--- src/rtl/mem_store_align.sv ---
// rtl/mem_store_align.sv - store-path byte-lane aligner issuing one or two word-aligned write beats
// Optional feature macro: MEM_STORE_MISALIGN_EN (split word-crossing stores into two beats)
module mem_store_align #(
    parameter int WIDTH  = 32,
    parameter int ADDR_W = 32
) (
    input  logic              clk,
    input  logic              rst_n,
    input  logic              req_valid,
    output logic              req_ready,
    input  logic [2:0]        req_funct3,
    input  logic [ADDR_W-1:0] req_addr,
    input  logic [WIDTH-1:0]  req_data,
    output logic              mem_valid,
    input  logic              mem_ready,
    output logic [ADDR_W-1:0] mem_addr,
    output logic [WIDTH-1:0]  mem_wdata,
    output logic [3:0]        mem_be,
    output logic              done,
    output logic              err
);

    localparam logic [2:0] F3_SB = 3'b000;
    localparam logic [2:0] F3_SH = 3'b001;
    localparam logic [2:0] F3_SW = 3'b010;

`ifdef MEM_STORE_MISALIGN_EN
    typedef enum logic [1:0] {IDLE = 2'd0, BEAT0 = 2'd1, BEAT1 = 2'd2} state_t;
`else
    typedef enum logic [1:0] {IDLE = 2'd0, BEAT0 = 2'd1} state_t;
`endif

    state_t state, state_next;

    logic             legal_f3;
    logic [3:0]       mask;
    logic [1:0]       sh;
    logic [7:0]       be8;
    logic [WIDTH-1:0] data_m;
    logic             crossing;
    logic             req_ok;
    logic             load_req;
    logic             end_beat;
    logic             done_next;
    logic             err_next;

`ifdef MEM_STORE_MISALIGN_EN
    logic [2*WIDTH-1:0] d64;
    logic [WIDTH-1:0]   hi_wdata;
    logic [3:0]         hi_be;
    logic               load_hi;
`else
    logic [WIDTH-1:0]   d32;
`endif

    assign sh        = req_addr[1:0];
    assign req_ready = (state == IDLE);
    assign mem_valid = (state != IDLE);

    // Decode the request: lane mask, right-justified data trimmed to the access size, lane shift
    always_comb begin
        legal_f3 = 1'b1;
        mask     = 4'b0000;
        data_m   = req_data;
        case (req_funct3)
            F3_SB: begin
                mask   = 4'b0001;
                data_m = {{(WIDTH-8){1'b0}}, req_data[7:0]};
            end
            F3_SH: begin
                mask   = 4'b0011;
                data_m = {{(WIDTH-16){1'b0}}, req_data[15:0]};
            end
            F3_SW: begin
                mask   = 4'b1111;
                data_m = req_data;
            end
            default: legal_f3 = 1'b0;
        endcase
    end

    assign be8      = {4'b0000, mask} << sh;
    assign crossing = |be8[7:4];

`ifdef MEM_STORE_MISALIGN_EN
    assign d64    = {{WIDTH{1'b0}}, data_m} << {sh, 3'b000};
    assign req_ok = legal_f3;
`else
    assign d32    = data_m << {sh, 3'b000};
    assign req_ok = legal_f3 && !crossing;
`endif

    // State register; reset drops mem_valid immediately and discards any in-flight store
    always_ff @(posedge clk or negedge rst_n) begin
        if (!rst_n) begin
            state <= IDLE;
        end else begin
            state <= state_next;
        end
    end

    // Next-state logic and the datapath load/clear strobes
    always_comb begin
        state_next = state;
        load_req   = 1'b0;
        end_beat   = 1'b0;
        done_next  = 1'b0;
        err_next   = 1'b0;
`ifdef MEM_STORE_MISALIGN_EN
        load_hi    = 1'b0;
`endif
        case (state)
            IDLE: begin
                if (req_valid) begin
                    if (req_ok) begin
                        load_req   = 1'b1;
                        state_next = BEAT0;
                    end else begin
                        err_next = 1'b1;
                    end
                end
            end
            BEAT0: begin
                if (mem_ready) begin
`ifdef MEM_STORE_MISALIGN_EN
                    if (hi_be != 4'b0000) begin
                        load_hi    = 1'b1;
                        state_next = BEAT1;
                    end else begin
                        end_beat   = 1'b1;
                        done_next  = 1'b1;
                        state_next = IDLE;
                    end
`else
                    end_beat   = 1'b1;
                    done_next  = 1'b1;
                    state_next = IDLE;
`endif
                end
            end
`ifdef MEM_STORE_MISALIGN_EN
            BEAT1: begin
                if (mem_ready) begin
                    end_beat   = 1'b1;
                    done_next  = 1'b1;
                    state_next = IDLE;
                end
            end
`endif
            default: state_next = IDLE;
        endcase
    end

    // Beat registers: load on accept, advance to the upper word on split, clear enables when idle
    always_ff @(posedge clk or negedge rst_n) begin
        if (!rst_n) begin
            mem_addr  <= '0;
            mem_wdata <= '0;
            mem_be    <= 4'b0000;
            done      <= 1'b0;
            err       <= 1'b0;
`ifdef MEM_STORE_MISALIGN_EN
            hi_wdata  <= '0;
            hi_be     <= 4'b0000;
`endif
        end else begin
            done <= done_next;
            err  <= err_next;
            if (load_req) begin
                mem_addr <= {req_addr[ADDR_W-1:2], 2'b00};
                mem_be   <= be8[3:0];
`ifdef MEM_STORE_MISALIGN_EN
                mem_wdata <= d64[WIDTH-1:0];
                hi_wdata  <= d64[2*WIDTH-1:WIDTH];
                hi_be     <= be8[7:4];
            end else if (load_hi) begin
                mem_addr  <= mem_addr + ADDR_W'(4);
                mem_wdata <= hi_wdata;
                mem_be    <= hi_be;
`else
                mem_wdata <= d32;
`endif
            end else if (end_beat) begin
                mem_be <= 4'b0000;
            end
        end
    end

endmodule

--- config.mk ---
export PLATFORM = asap7
export DESIGN_NAME = mem_store_align
export DESIGN_NICKNAME = d
export VERILOG_FILES = /design/src/rtl/mem_store_align.sv
export SDC_FILE = /design/constraint.sdc
export NUM_CORES = 1
export LEC_CHECK = 0
export ABC_AREA = 1
export BUFFER_PORTS_ARGS = -buffer_cell BUFx3_ASAP7_75t_R
export CAP_MARGIN = 20
export CORE_UTILIZATION = 40
export CORNER = WC
export CTS_BUF_LIST = BUFx16f_ASAP7_75t_R
export CTS_CLUSTER_SIZE = 14
export DETAILED_ROUTE_END_ITERATION = 7
export GPL_ROUTABILITY_DRIVEN = 0
export GPL_TIMING_DRIVEN = 0
export PLACE_DENSITY = 0.74
export SKIP_CTS_REPAIR_TIMING = 1
export SYNTH_ARGS = -nofsm -noshare
export SYNTH_HDL_FRONTEND = slang
export SYNTH_SLANG_ARGS = --single-unit
export TNS_END_PERCENT = 50
--- constraint.sdc ---
# times in ps, capacitances in fF
create_clock -name clk -period 440 [get_ports clk]
set_input_delay 66 -clock clk [delete_from_list [all_inputs] [get_ports clk]]
set_output_delay 66 -clock clk [all_outputs]
set_load 10 [all_outputs]
After elaboration in Yosys (flattened, before gate mapping)
Index checks and enable logic that the tools add are counted.
W data, S select, Z words.

cells by class
  mux-type cells = 17
  eq/ne operators = 6
  shift-type cells = 2
  reduce and logical (&&, ||, !) cells = 9

operators with widths
  cell                  count
  $pmux W32 S2          1
  $shl A32 B5 Y32       1
  $pmux W4 S3           1
  $mux W1               9
  $mux W4               2
  $shl A4 B2 Y8         1
  $mux W2               3
  $ne A2 B2 Y1 const B  2
  $pmux W2 S2           1
  $reduce_bool A2 Y1    2
  $reduce_or A4 Y1      1
  $eq A3 B1 Y1 const B  1
  $eq A3 B2 Y1 const B  1
  $logic_not A3 Y1      1
  $reduce_and A3 Y1     1
  $reduce_or A3 Y1      1
  $eq A2 B1 Y1 const B  1
  $logic_not A2 Y1      1
  $ne A2 B1 Y1 const B  1
  $logic_and A1 B1 Y1   1
  $logic_not A1 Y1      1

storage, ports and cells
  register bits = 70
  output and inout port bits = 72

Logic depth before layout (Yosys ltp)
Gate-level depths: netlist (run 1).

  depth after elaboration = 10
  mapped depth = 8

Worst setup path before layout (run 1)
No wires, ideal clock.

  path kind = register to register
  start = register state[0]
  end = register mem_wdata[22]
  setup time = 36.9 ps
  path buffers = 1
  slack = -7.4 ps
  data arrival time = 410.5 ps
  stages on the path, launching flop included = 7
  required time = 403.1 ps
  cells stage by stage = DFFASRHQNx1 NAND2x1 INVx1 NAND2x2 BUFx6f NAND2x1 OAI21x1

on the way
  cells in the longest elaborated chain, start to end = 2

RTL lines
  element                 RTL line  source
  start, declared         33        state_t state, state_next;
  start signal, assigned  98        state <= state_next;
  $logic_not A2 Y1        112       case (state)
  $mux W1                 112
  end signal, assigned    158       mem_wdata <= '0;
  end signal, assigned    181       mem_wdata <= d32;
  end, declared           17        output logic [WIDTH-1:0] mem_wdata,

No other way between the ends.
A chain may end at the register's enable or synchronous reset.

Worst setup path after layout (run 1)
  start = register state[0]
  end = register mem_wdata[13]

The elaborated chain is that of the path after synthesis.

==> results.txt, run 1 <==
* Run status: finished clean
- Cell-internal power: approximately 0.00037 W
* Number of sinks driven by the clock tree: 69
* Total track usage: under 10%
* Overall die area: 208 um2
- Sort of element at the start of the critical path: register
- Setup repair after global routing missed its margin: no
- Net count, final: 756
- Synthesized-area fraction occupied by ao, oa, aoi and oai cells: 21.7%
- Total power density per cell area: 8020 nW/um2
- Number of remaining DRC errors: 0
- Pin slew with the least headroom to its limit: 177 ps
- Period minus WS final: around 370 ps
- Post-synthesis cell area: ~62 um2
* Net Sw Power: slightly below 0.0003 W
* Gate Count Post-Synth: 467
- On the critical path the largest part of the delay comes from simple AND/OR/NAND/NOR gates.
* Bufs on Longest Clock Path: 2
* Die Wd: 14.4 um
- Number of buffers and inverters on the critical path: 2
- Summed over all cells, the static leakage comes to 894 nW.
- After detailed routing, the average wire length per cell comes to 1.72 um.
- The number of different library cells used by synthesis comes to 23.
- In this run, synthesis produced a sequential element count of 69.
* Source-to-sink clock delay at the later pin of the worst-skew pair: 64 ps
* Gr ovfl total: 0
- Max-Cap Viols: 0
* Cell type contributing the most total cell area after synthesis: DFFASRHQNx1
* Htree depth: 3
- Register area share after synthesis: 42.5%
- The repair_antennas step left the layout with diodes totalling 0.
- Critical Path Max Stage Delay: around 120 ps
- Leading cell types by total area after synthesis: DFFASRHQNx1 42%, OAI21x1 16%, NAND2x1 11%
* Post-detailed-routing wire length: 1340 um
- Max-slew violation total from the final report: 0
- Root Driver: BUFx16f
- Fraction of M3 tracks used by global routing: approximately 14%
* XOR/XNOR share of the synthesized area: 0%
* Number of nets with antenna violations after routing: 0
- Excluding fillers, the count of instances in the completed layout stands at between 700 and 800.
- Number of DRC markers after the initial detailed-route iteration: 52
* Final cycle utilization of the critical path: about 84%
- Cells along the critical path: NAND2x2 -> INVx1 -> NAND2x2 -> BUFx6f -> NAND2x1 -> OAI21x1
- WS Path Type: reg -> reg
- TritonCTS built the clock tree.
- Clock tree synthesis inserted a total of 9 buffers.
* Number of global-route vias before repair: around 4300
- Share of layout cells above drive strength 1: 28.7%
- Global routing used between 15 and 20% of the available M2 tracks.
- Kind of end point of the critical path: register
- Adding up every negative setup slack in the final design gives 0 ps.
* Main combinational cell family by area after synthesis: simple AND/OR/NAND/NOR gates
- In this run the tool buffered the top-level ports with 136 buffer cells.
- Final-report hold violation count: 0
- Multi-input combinational cell area: roughly 27 um2
* Synth top area share: between 40% and 50%
- Overall power of the completed layout: 0.000667 W
- DR vias: 4519
- Number of rows in the core area: 45
- Peak ir drop on the vdd network: roughly 0.0022 V
- Via-per-instance ratio: 5.79
- Switching share of total power: 44.0%
* CP Data Arrival Time: 398 ps
- Of all nets on the critical path, the largest fanout is 10.
- The global routing stage identified its most utilized layer as M2.
* Comb pwr share: 45.0%
- Data on the critical path is required at its endpoint by 469 ps.
- On the final layout, the worst clock skew is 3.57 ps.
- Fraction of registers with async set/reset: 100%
- Worst r2r src: state[0]$_DFFE_PN0P_
* Chip height: 14.4 um
* Area share of and/or/nand/nor cells after synthesis: 22.7%
- The worst hold path belongs to the class in -> async.
- Among all flip-flop cells after synthesis, the most frequent one is DFFASRHQNx1.
- Cells fill between 50% and 60% of the core in the end.
- Sequential cells account for between 20 and 30% of the total power.
- Logic depth of the worst setup path including buffers: 6
- Most numerous cell on the critical path: NAND2x2
- First-pass DRT Iterations: 4
- Number of top-level design ports: 143
- Summing all flip-flop and latch instances after layout gives 26.2 um2.
- After filler insertion, the fill cell instance count of the layout stands at 796.
- Adder-cell area share of the yosys netlist: 0%
- Reg-to-reg endpoint: mem_wdata[13]$_DFFE_PN0P_
- Area inside the core boundary: 150 um2
* Worst slew margin: 44.7%
* Cells after DPL: about 760
- Final Setup Violations: 0
- Initial Util: 41.0%
- In the global route stage, M4 resource usage came out at 3.81%.
- Across all register-to-register paths, the minimum setup slack is between 70 and 80 ps.
* Most instantiated cells after synthesis: 100 x INVx1, 83 x OAI21x1, 80 x NAND2x1
- The largest individual stage delay along the critical path comes from the cell DFFASRHQNx1.
- After legalization and detailed placement, the total HPWL measured between 1000 and 1500 um.
- Timing would allow up to 2710 MHz.
- Counting cells, the worst reg-to-reg path comes to 6.
- Syn Area/Cell: roughly 0.13 um2
- Compared with the post-synthesis result, the final layout area differs by 35.1%.
* Wire length of the first global-routing pass: 2120 um
- After clock tree synthesis, the clock-pin slew on the worst setup and hold paths is 15 ps.
- For this run, the number of Yosys warnings is 1.
- Among all cell types in the netlist, the one instantiated most often is INVx1.
- Entering global routing, the biggest net connects 70 pins.
* Clock power frac: 27.0%
[registers in the layout (all words and copies together), names as in the netlist]
signal / flops
done: 1
mem_addr: 30
mem_be: 4
mem_wdata: 32
state: 1
err: 1
[logic make-up (layout without fill, tap and decap cells)]
logic type             count (synthesis)  count (layout)
and+or+nand+nor                      148             148
other                                  2              71
AOI/OAI and AO/OA                    116             116
buffers and inverters                132             286
DFF                                   69              69
[worst max path at each step]
stage | endpoint | slack, ps | from
global placement | mem_wdata[12]$_DFFE_PN0P_ | 68 | req_addr[0]
floorplan | mem_wdata[22]$_DFFE_PN0P_ | 14 | state[0]$_DFFE_PN0P_
finish | mem_wdata[13]$_DFFE_PN0P_ | 71 | state[0]$_DFFE_PN0P_
global route | mem_wdata[22]$_DFFE_PN0P_ | 58 | state[0]$_DFFE_PN0P_
CTS | mem_wdata[13]$_DFFE_PN0P_ | 73 | state[0]$_DFFE_PN0P_
detailed placement | mem_wdata[13]$_DFFE_PN0P_ | 63 | req_addr[0]
[through the flow]
| stage | worst slack, ps | instance area, um2 | hold WS, ps |
|---|---|---|---|
| 5_1_grt | 57.7 | 83.1 | 4.73 |
| 6_report | 71.3 | 83.1 | 5.40 |
| 3_5_place_dp | 63.4 | 79.2 | 82.2 |
| 2_1_floorplan | 13.6 | 64.6 | 37.8 |
| 3_3_place_gp | 68.1 | 79.2 | 81.3 |
| 4_1_cts | 73.4 | 82.6 | 27.9 |
[cells in the final DEF, fill, tap and decap left out]
cell,n
INVx5,2
INVx1,101
DFFASRHQNx1,69
NOR3x1,1
BUFx12f,4
TIEHIx1,69
OA21x2,8
AND3x1,17
BUFx4f,4
NOR3x2,1
NOR2x2,2
BUFx2,11
TIELOx1,2
BUFx3,143
OR3x1,1
NAND2x2,2
AOI21x1,23
INVx4,1
INVx2,3
INVx3,1
BUFx16f,10
OAI21x1,83
NAND2x1,79
AO21x1,2
NAND3x1,8
BUFx6f,6
NOR2x1,37
[cell type report]
type                            count  share of cell area, %
Multi-Input combinational cell    264                   32.9
Sequential cell                    69                   31.5
Timing Repair Buffer              138                   15.0
Inverter                          101                   5.33
Buffer                             31                   4.26
Tie cell                           71                   3.73
Clock buffer                        9                   3.47
Tap cell                           90                   3.16
Clock inverter                      7                  0.631
[power by group through the flow]
| stage | sequential, W | clock, W | combinational (W) |
|---|---|---|---|
| 6_report | 0.000186 | 0.000180 | 0.000300 |
| 5_1_grt | 0.000189 | 0.000188 | 0.000310 |
| 4_1_cts | 0.000187 | 0.000182 | 0.000301 |
| 3_5_place_dp | 0.000189 | 0 | 0.000300 |
| 3_3_place_gp | 0.000188 | 0 | 0.000299 |
| 2_1_floorplan | 0.000187 | 0 | 0.000222 |
[metal layers]
metal  routed length, um  up-vias
M1                     -     1778
M2                   502     2392
M3                   602      262
M4                   152       87
M5                    82        0
M6                     0        0
M7                     0        -
(Power assumes the default switching activity.)
==> inputs of run 2 (changes only) <==
PLACE_DENSITY = 0.77   (was 0.74)
clock period = 315 ps   (was 440 ps; I/O delays follow)
==> run 2 against run 1 <==
The flow now finishes with violations (negative setup slack); combinational power increased by 47%; highest routed layer unchanged; die area unchanged; wire length increased by 5.3%.
==> results.txt, run 2 (synthesis gave the netlist of run 1 again) <==
- The fraction of layout instances using a drive strength above 1 is 35.0% (+6.3 points).
- From synthesis to final layout, the design area changed by 43.8%.
* Final Worst Setup Slack: -28.6 ps (-99.9 ps)
- The number of global-route vias before repair was 4480 (+4.6%).
- Max-Cap Viols: 0 (unchanged)
* Max-slew violation total from the final report: 0 (unchanged)
* Number of DRC markers after the initial detailed-route iteration: 29 (-44%)
- The post-route M2 wirelength is 492 um (-2.0%).
- The total routed wirelength is 1410 um (+5.3%).
* Commonest cells after routing, fill and taps aside: 139 x BUFx3, 101 x INVx1, 83 x OAI21x1
* Number of buffers inserted during clock tree synthesis: 9 (unchanged)
- Total track usage: 8.23% (+0.18 points)
* Run status: complete, but fails checks
- Flip-flop count of the largest register after layout: 32 (unchanged)
- The worst setup path is captured at a register.
- Clock Skews: 3.95 ps (+0.373 ps)
- Number of rows in the core area: 45 (unchanged)
- CP Data Arrival Time: 374 ps (-24 ps)
- WS Path Type: reg -> reg
* DR vias: 4672 (+3.4%)
- Area inside the core boundary: 150 um2 (unchanged)
- Number of sinks driven by the clock tree: 69 (unchanged)
- First-pass DRT Iterations: 4 (unchanged)
* Number of nets with antenna violations after routing: 0 (unchanged)
- The fill cell total of the finished layout is 777 (-2.4%).
* Via-per-instance ratio: 5.85 (+0.93%)
- The setup TNS was -1147 ps (-1147 ps).
- The length in cells of the worst reg-to-reg path came to 7 (+1).
- The aggregate global routing overflow was 0 (unchanged).
* Wire length on M3: 677 um (+12%)
* Kind of path behind the tightest hold check: in -> async
* Final Setup Violations: 67 (+67)
* Net count, final: 775 (+2.5%)
- Required time worst endpoint: 346 ps (-124 ps)
* Number of diodes: 0 (unchanged)
* Most flops, register: mem_wdata
* Placed cell area: 80.0 um2 (+1.1%)
- Most common cell after layout, fill and taps aside: BUFx3
* Number of top-level design ports: 143 (unchanged)
* Non-Filler Cell Area, Final: 88.5 um2 (+6.5%)
- Initial Util: 41.0% (unchanged)
- Wire length of the first global-routing pass: 2190 um (+2.9%)
- The overall die width is 14.4 um (unchanged).
- The tree is rooted in a BUFx16f.
* Routed wirelength normalized by instance count: 1.76 um (+2.8%)
- Source-to-sink clock delay at the later pin of the worst-skew pair: 64 ps (about the same)
- Setup repair after global routing missed its margin: yes
- Total power density per cell area: 10700 nW/um2 (+33%)
- Peak ir drop on the vdd network: 0.00298 V (+33%)
- Final cycle utilization of the critical path: 109% (+25 points)
- Bufs on Longest Clock Path: 2 (unchanged)
* Htree depth: 3 (unchanged)
- Failing checks: negative setup slack
* Input/output buffers: 136 (unchanged)
- The critical-path maximum fanout was 10 (unchanged).
- Sort of element at the start of the critical path: register
* Number of remaining DRC errors: 0 (unchanged)
- Chip height: 14.4 um (unchanged)
- Worst slew margin: 46.5% (+1.8 points)
* Period minus WS final: 344 ps (-25.1 ps)
- Largest registers: mem_wdata (32), mem_addr (30), mem_be (4)
- Overall die area: 208 um2 (unchanged)
- Detailed Place HPWL: 1110 um (+2.6%)
- The number of hold violations in the final report is 0 (unchanged).
* Pin slew with the least headroom to its limit: 171 ps (-5.68 ps)
- The clock-pin slew on the worst setup and hold paths was 14 ps (about the same).
- The static power due to leakage is 1050 nW (+18%).
* Largest net degree at the start of global routing: 70 (unchanged)
- The achievable frequency came to 2910 MHz (+7.3%).
* M4 layer wire length in the routed design: 168 um (+11%)
- TritonCTS built the clock tree.
[run 2: changes by cell type in the layout (fill, tap and decap cells not counted), sizes merged]
cell,before,now
BUF,178,197
[run 2: final timing paths]
path	from	to	slack (ps)
worst min register to register	mem_addr[9]$_DFFE_PN0P_	mem_addr[9]$_DFFE_PN0P_	81
worst max register to register	state[0]$_DFFE_PN0P_	mem_wdata[22]$_DFFE_PN0P_	-29
worst max-delay path	state[0]$_DFFE_PN0P_	mem_wdata[22]$_DFFE_PN0P_	-29
min in group clk	req_addr[30]	mem_addr[30]$_DFFE_PN0P_	9
worst min-delay path	rst_n	mem_wdata[26]$_DFFE_PN0P_	0.8
max in group asynchronous	rst_n	mem_wdata[6]$_DFFE_PN0P_	227
[run 2: per-stage QoR]
stage / power [W] / util (%) / setup slack, ps / cells / hold WS, ps
after floorplan: 0.000577 / - / -105 / 536 / 19.0
after global placement: 0.000685 / 53.3 / -42.5 / 762 / 81.1
after detailed placement: 0.000689 / 53.3 / -48.6 / 762 / 82.2
after CTS: 0.000935 / 55.5 / -48.2 / 778 / 11.7
after global routing: 0.000973 / 58.9 / -42.4 / 799 / 1.23
final: 0.000945 / 58.9 / -28.6 / 799 / 0.805
[run 2: per-layer routing]
metal / vias to the layer above / part of all wire [%] / global-route usage, %
M3: 305 / 48 / 16.2
M1: 1816 / - / -
M7: - / 0 / 0
M5: 0 / 5.0 / 3.32
M2: 2469 / 35 / 17.3
M6: 0 / 0 / 0
M4: 82 / 12 / 3.60
[run 2: final cells by class]
| class | count | area [um2] | share of cell area, % |
|---|---|---|---|
| clock buffer | 9 | 2.89 | 3.26 |
| sequential | 69 | 26.2 | 29.5 |
| inverter | 101 | 4.45 | 5.02 |
| timing repair buffer | 157 | 15.2 | 17.2 |
| buffer | 31 | 4.45 | 5.02 |
| clock inverter | 7 | 0.423 | 0.478 |
| multi-input combinational | 264 | 29.2 | 33.0 |
| tie | 71 | 3.11 | 3.51 |
| tap | 90 | 2.62 | 2.96 |
[run 2: power by group]
part	internal, W	total [W]	switching [W]
combinational	0.000138	0.000440	0.000301
sequential	0.000234	0.000261	0.0000267
clock	0.000158	0.000244	0.0000863
[run 2: worst max-delay path, cell delays in order, from the launching register on]
cell and delay [ps]:
DFFASRHQNx1 108, NAND2x2 46, INVx2 21, NAND2x2 28, BUFx6f 34, BUFx6f 36
NAND2x1 21, OAI21x1 13
==> inputs of run 3 (changes only) <==
GPL_TIMING_DRIVEN = 1   (was 0)
==> run 3 against run 2 <==
The run still ends with negative setup slack unresolved; clock skew fell by 0.12 ps; global-route usage about the same; non-clock buffer count shrank 7; register-to-register slack better by 18 ps; clock power rose by 5%; wire length fell by 5.2%.
==> results.txt, run 3 (synthesis gave the netlist of run 1 again) <==
- The run finished, with violations left.
- Failing checks: negative setup slack
* Number of rows in the core area: 45 (unchanged)
* Detailed Place HPWL: 1100 um (-1.1%)
- On the critical path the largest part of the delay comes from flip-flops.
- Final cycle utilization of the critical path: 103% (-5.9 points)
- The portion of total power attributed to the clock network came to 27.2% (+1.3 points).
* Kind of end point of the critical path: register
- Critical Path Max Stage Delay: 102 ps (-6 ps)
* Root Driver: BUFx16f
- Min Hold Slack: 2.32 ps (+1.52 ps)
- Cell-internal power: 0.000525 W (-0.94%)
* First element of the critical path: state[0]$_DFFE_PN0P_
* Maximum achievable frequency: 3080 MHz (+5.7%)
* Static leakage power: 908 nW (-14%)
* Switching share of total power: 44.3% (+0.53 points)
- Final Util: 56.5% (-2.4 points)
- The fraction of layout instances using a drive strength above 1 came to 32.6% (-2.4 points).
- Net count, final: 768 (-0.90%)
- Number of buffers inserted during clock tree synthesis: 9 (unchanged)
* Final Setup Violations: 30 (-55%)
- The number of violations reported at the end of detailed-routing iteration 0 is 82 (+180%).
- Walking the worst path, the cells encountered are NAND2x2 -> INVx2 -> NAND2x2 -> BUFx10 -> NOR2x1 -> AOI21x1.
- The number of search-and-repair iterations in the first detailed-routing pass is 4 (unchanged).
* Number of remaining DRC errors: 0 (unchanged)
* Number of top-level design ports: 143 (unchanged)
- Overall power of the completed layout: 0.000944 W (about the same)
- In this design, the critical path's most frequently occurring cell is NAND2x2.
- The starting utilization of the core area is 41.0% (unchanged).
* Number of sinks driven by the clock tree: 69 (unchanged)
- Max-Cap Viols: 0 (unchanged)
- The overall via count from detail_route is 4545 (-2.7%).
- Chip height: 14.4 um (unchanged)
* Net Sw Power: 0.000418 W (+1.2%)
- The clock-pin slew on the worst setup and hold paths came to 15 ps (about the same).
* Largest registers: mem_wdata (32), mem_addr (30), mem_be (4)
* Slowest library cell on the worst path: DFFASRHQNx1
- The deepest clock path buffer count came to 2 (unchanged).
- Largest net degree at the start of global routing: 29 (-59%)
* Area inside the core boundary: 150 um2 (unchanged)
- The shortest clock period the worst path allows after layout came to 325 ps (-18.4 ps).
- The startpoint identified for the worst register-to-register timing path is state[0]$_DFFE_PN0P_.
- Commonest cells after routing, fill and taps aside: 146 x BUFx3, 98 x INVx1, 83 x OAI21x1
- Setup repair after global routing missed its margin: yes
* Most flops, register: mem_wdata
- The worst setup slack after layout came to -10.1 ps (+18.4 ps).
* Fraction of power consumed by sequential logic: 27.6% (about the same)
- The insertion delay to the later sink of the worst-skew pair was 65 ps (about the same).
- The aggregate global routing overflow is 0 (unchanged).
* Max-slew violation total from the final report: 0 (unchanged)
- The number of hold violations in the final report came to 0 (unchanged).
- The min-delay analysis places its worst path in the category in -> async.
- Die Wd: 14.4 um (unchanged)
- Peak ir drop on the vdd network: 0.00292 V (-2.0%)
* Number of global-route vias before repair: 4528 (+1.1%)
- The total inserted antenna cells came to 0 (unchanged).
* Routed wirelength normalized by instance count: 1.69 um (-4.3%)
- The number of port buffers is 140 (+2.9%).
- Number of nets with antenna violations after routing: 0 (unchanged)
- CP Data Arrival Time: 355 ps (-19 ps)
- Wire length of the first global-routing pass: 2170 um (-0.59%)
* Pin slew with the least headroom to its limit: 143 ps (-28.4 ps)
- Via-per-instance ratio: 5.74 (-1.9%)
* Clock tree from TritonCTS: built
* Post-detailed-routing wire length: 1340 um (-5.2%)
- Total track usage: 8.20% (-0.030 points)
- Htree depth: 3 (unchanged)
* Number of buffers and inverters on the critical path: 2 (-1)
- Most common cell after layout, fill and taps aside: BUFx3
- WS Path Type: reg -> reg
- The post-route clock skew is 3.83 ps (-0.115 ps).
- Relative to the synthesized area, the layout overhead comes to 37.9%.
* Max Fanout on Critical Path: 18 (+8)
- Worst slew margin: 55.4% (+8.9 points)
- The total power divided by cell area came to 11100 nW/um2 (+4.3%).
* Sort of element at the start of the critical path: register
- Overall die area: 208 um2 (unchanged)
- Flip-flop count of the largest register after layout: 32 (unchanged)
- The required time of the critical path was 345 ps (about the same).
- The part of the power in combinational logic came to 45.2% (-1.3 points).
run 3: cell types whose count changed in the layout (fill, tap and decap cells not counted), sizes merged:
cell / change
INV: -1
CKINVDC: +1
BUF: -7
run 3: routing by layer:
| metal | up-vias | wire, um | global-route usage [%] |
|---|---|---|---|
| M4 | 89 | 133 | 3.26 |
| M5 | 0 | 84 | 3.93 |
| M3 | 256 | 631 | 15.6 |
| M6 | 0 | 0 | 0 |
| M7 | - | 0 | 0 |
| M1 | 1802 | - | - |
| M2 | 2398 | 488 | 17.6 |
run 3: worst paths after layout:
path,to,slack [ps],cells past startpoint
hold reg to reg,mem_addr[16]$_DFFE_PN0P_,81,1
setup reg to reg,mem_wdata[31]$_DFFE_PN0P_,-10,6
setup / recovery,mem_wdata[31]$_DFFE_PN0P_,-10,6
hold / removal,mem_addr[24]$_DFFE_PN0P_,2,1
max in group asynchronous,mem_addr[20]$_DFFE_PN0P_,202,2
min in group clk,mem_addr[13]$_DFFE_PN0P_,11,3
run 3: cell type report:
type                       instances  area [um2]
tie                               71        3.11
clock buffer                       9        2.89
multi-input combinational        264        28.3
timing repair buffer             181        16.5
inverter                         101        4.46
clock inverter                     7       0.802
fill                             766        65.3
sequential                        69        26.2
tap                               90        2.62
run 3: metrics by stage:
step / setup TNS [ps] / worst slack (ps) / cell area (um2) / cells
2_1_floorplan: -6352 / -105 / 65.5 / 536
3_3_place_gp: -655 / -17.5 / 80.9 / 776
3_5_place_dp: -1004 / -21.3 / 80.9 / 776
4_1_cts: -282 / -21.5 / 84.6 / 792
5_1_grt: -980 / -24.2 / 84.9 / 792
6_report: -165 / -10.1 / 84.9 / 792
run 3: power groups by stage:
stage	clock network [W]	logic, W	registers [W]
6_report	0.000257	0.000427	0.000261
5_1_grt	0.000268	0.000442	0.000264
4_1_cts	0.000260	0.000429	0.000261
3_5_place_dp	0	0.000428	0.000264
3_3_place_gp	0	0.000425	0.000262
2_1_floorplan	0	0.000316	0.000261
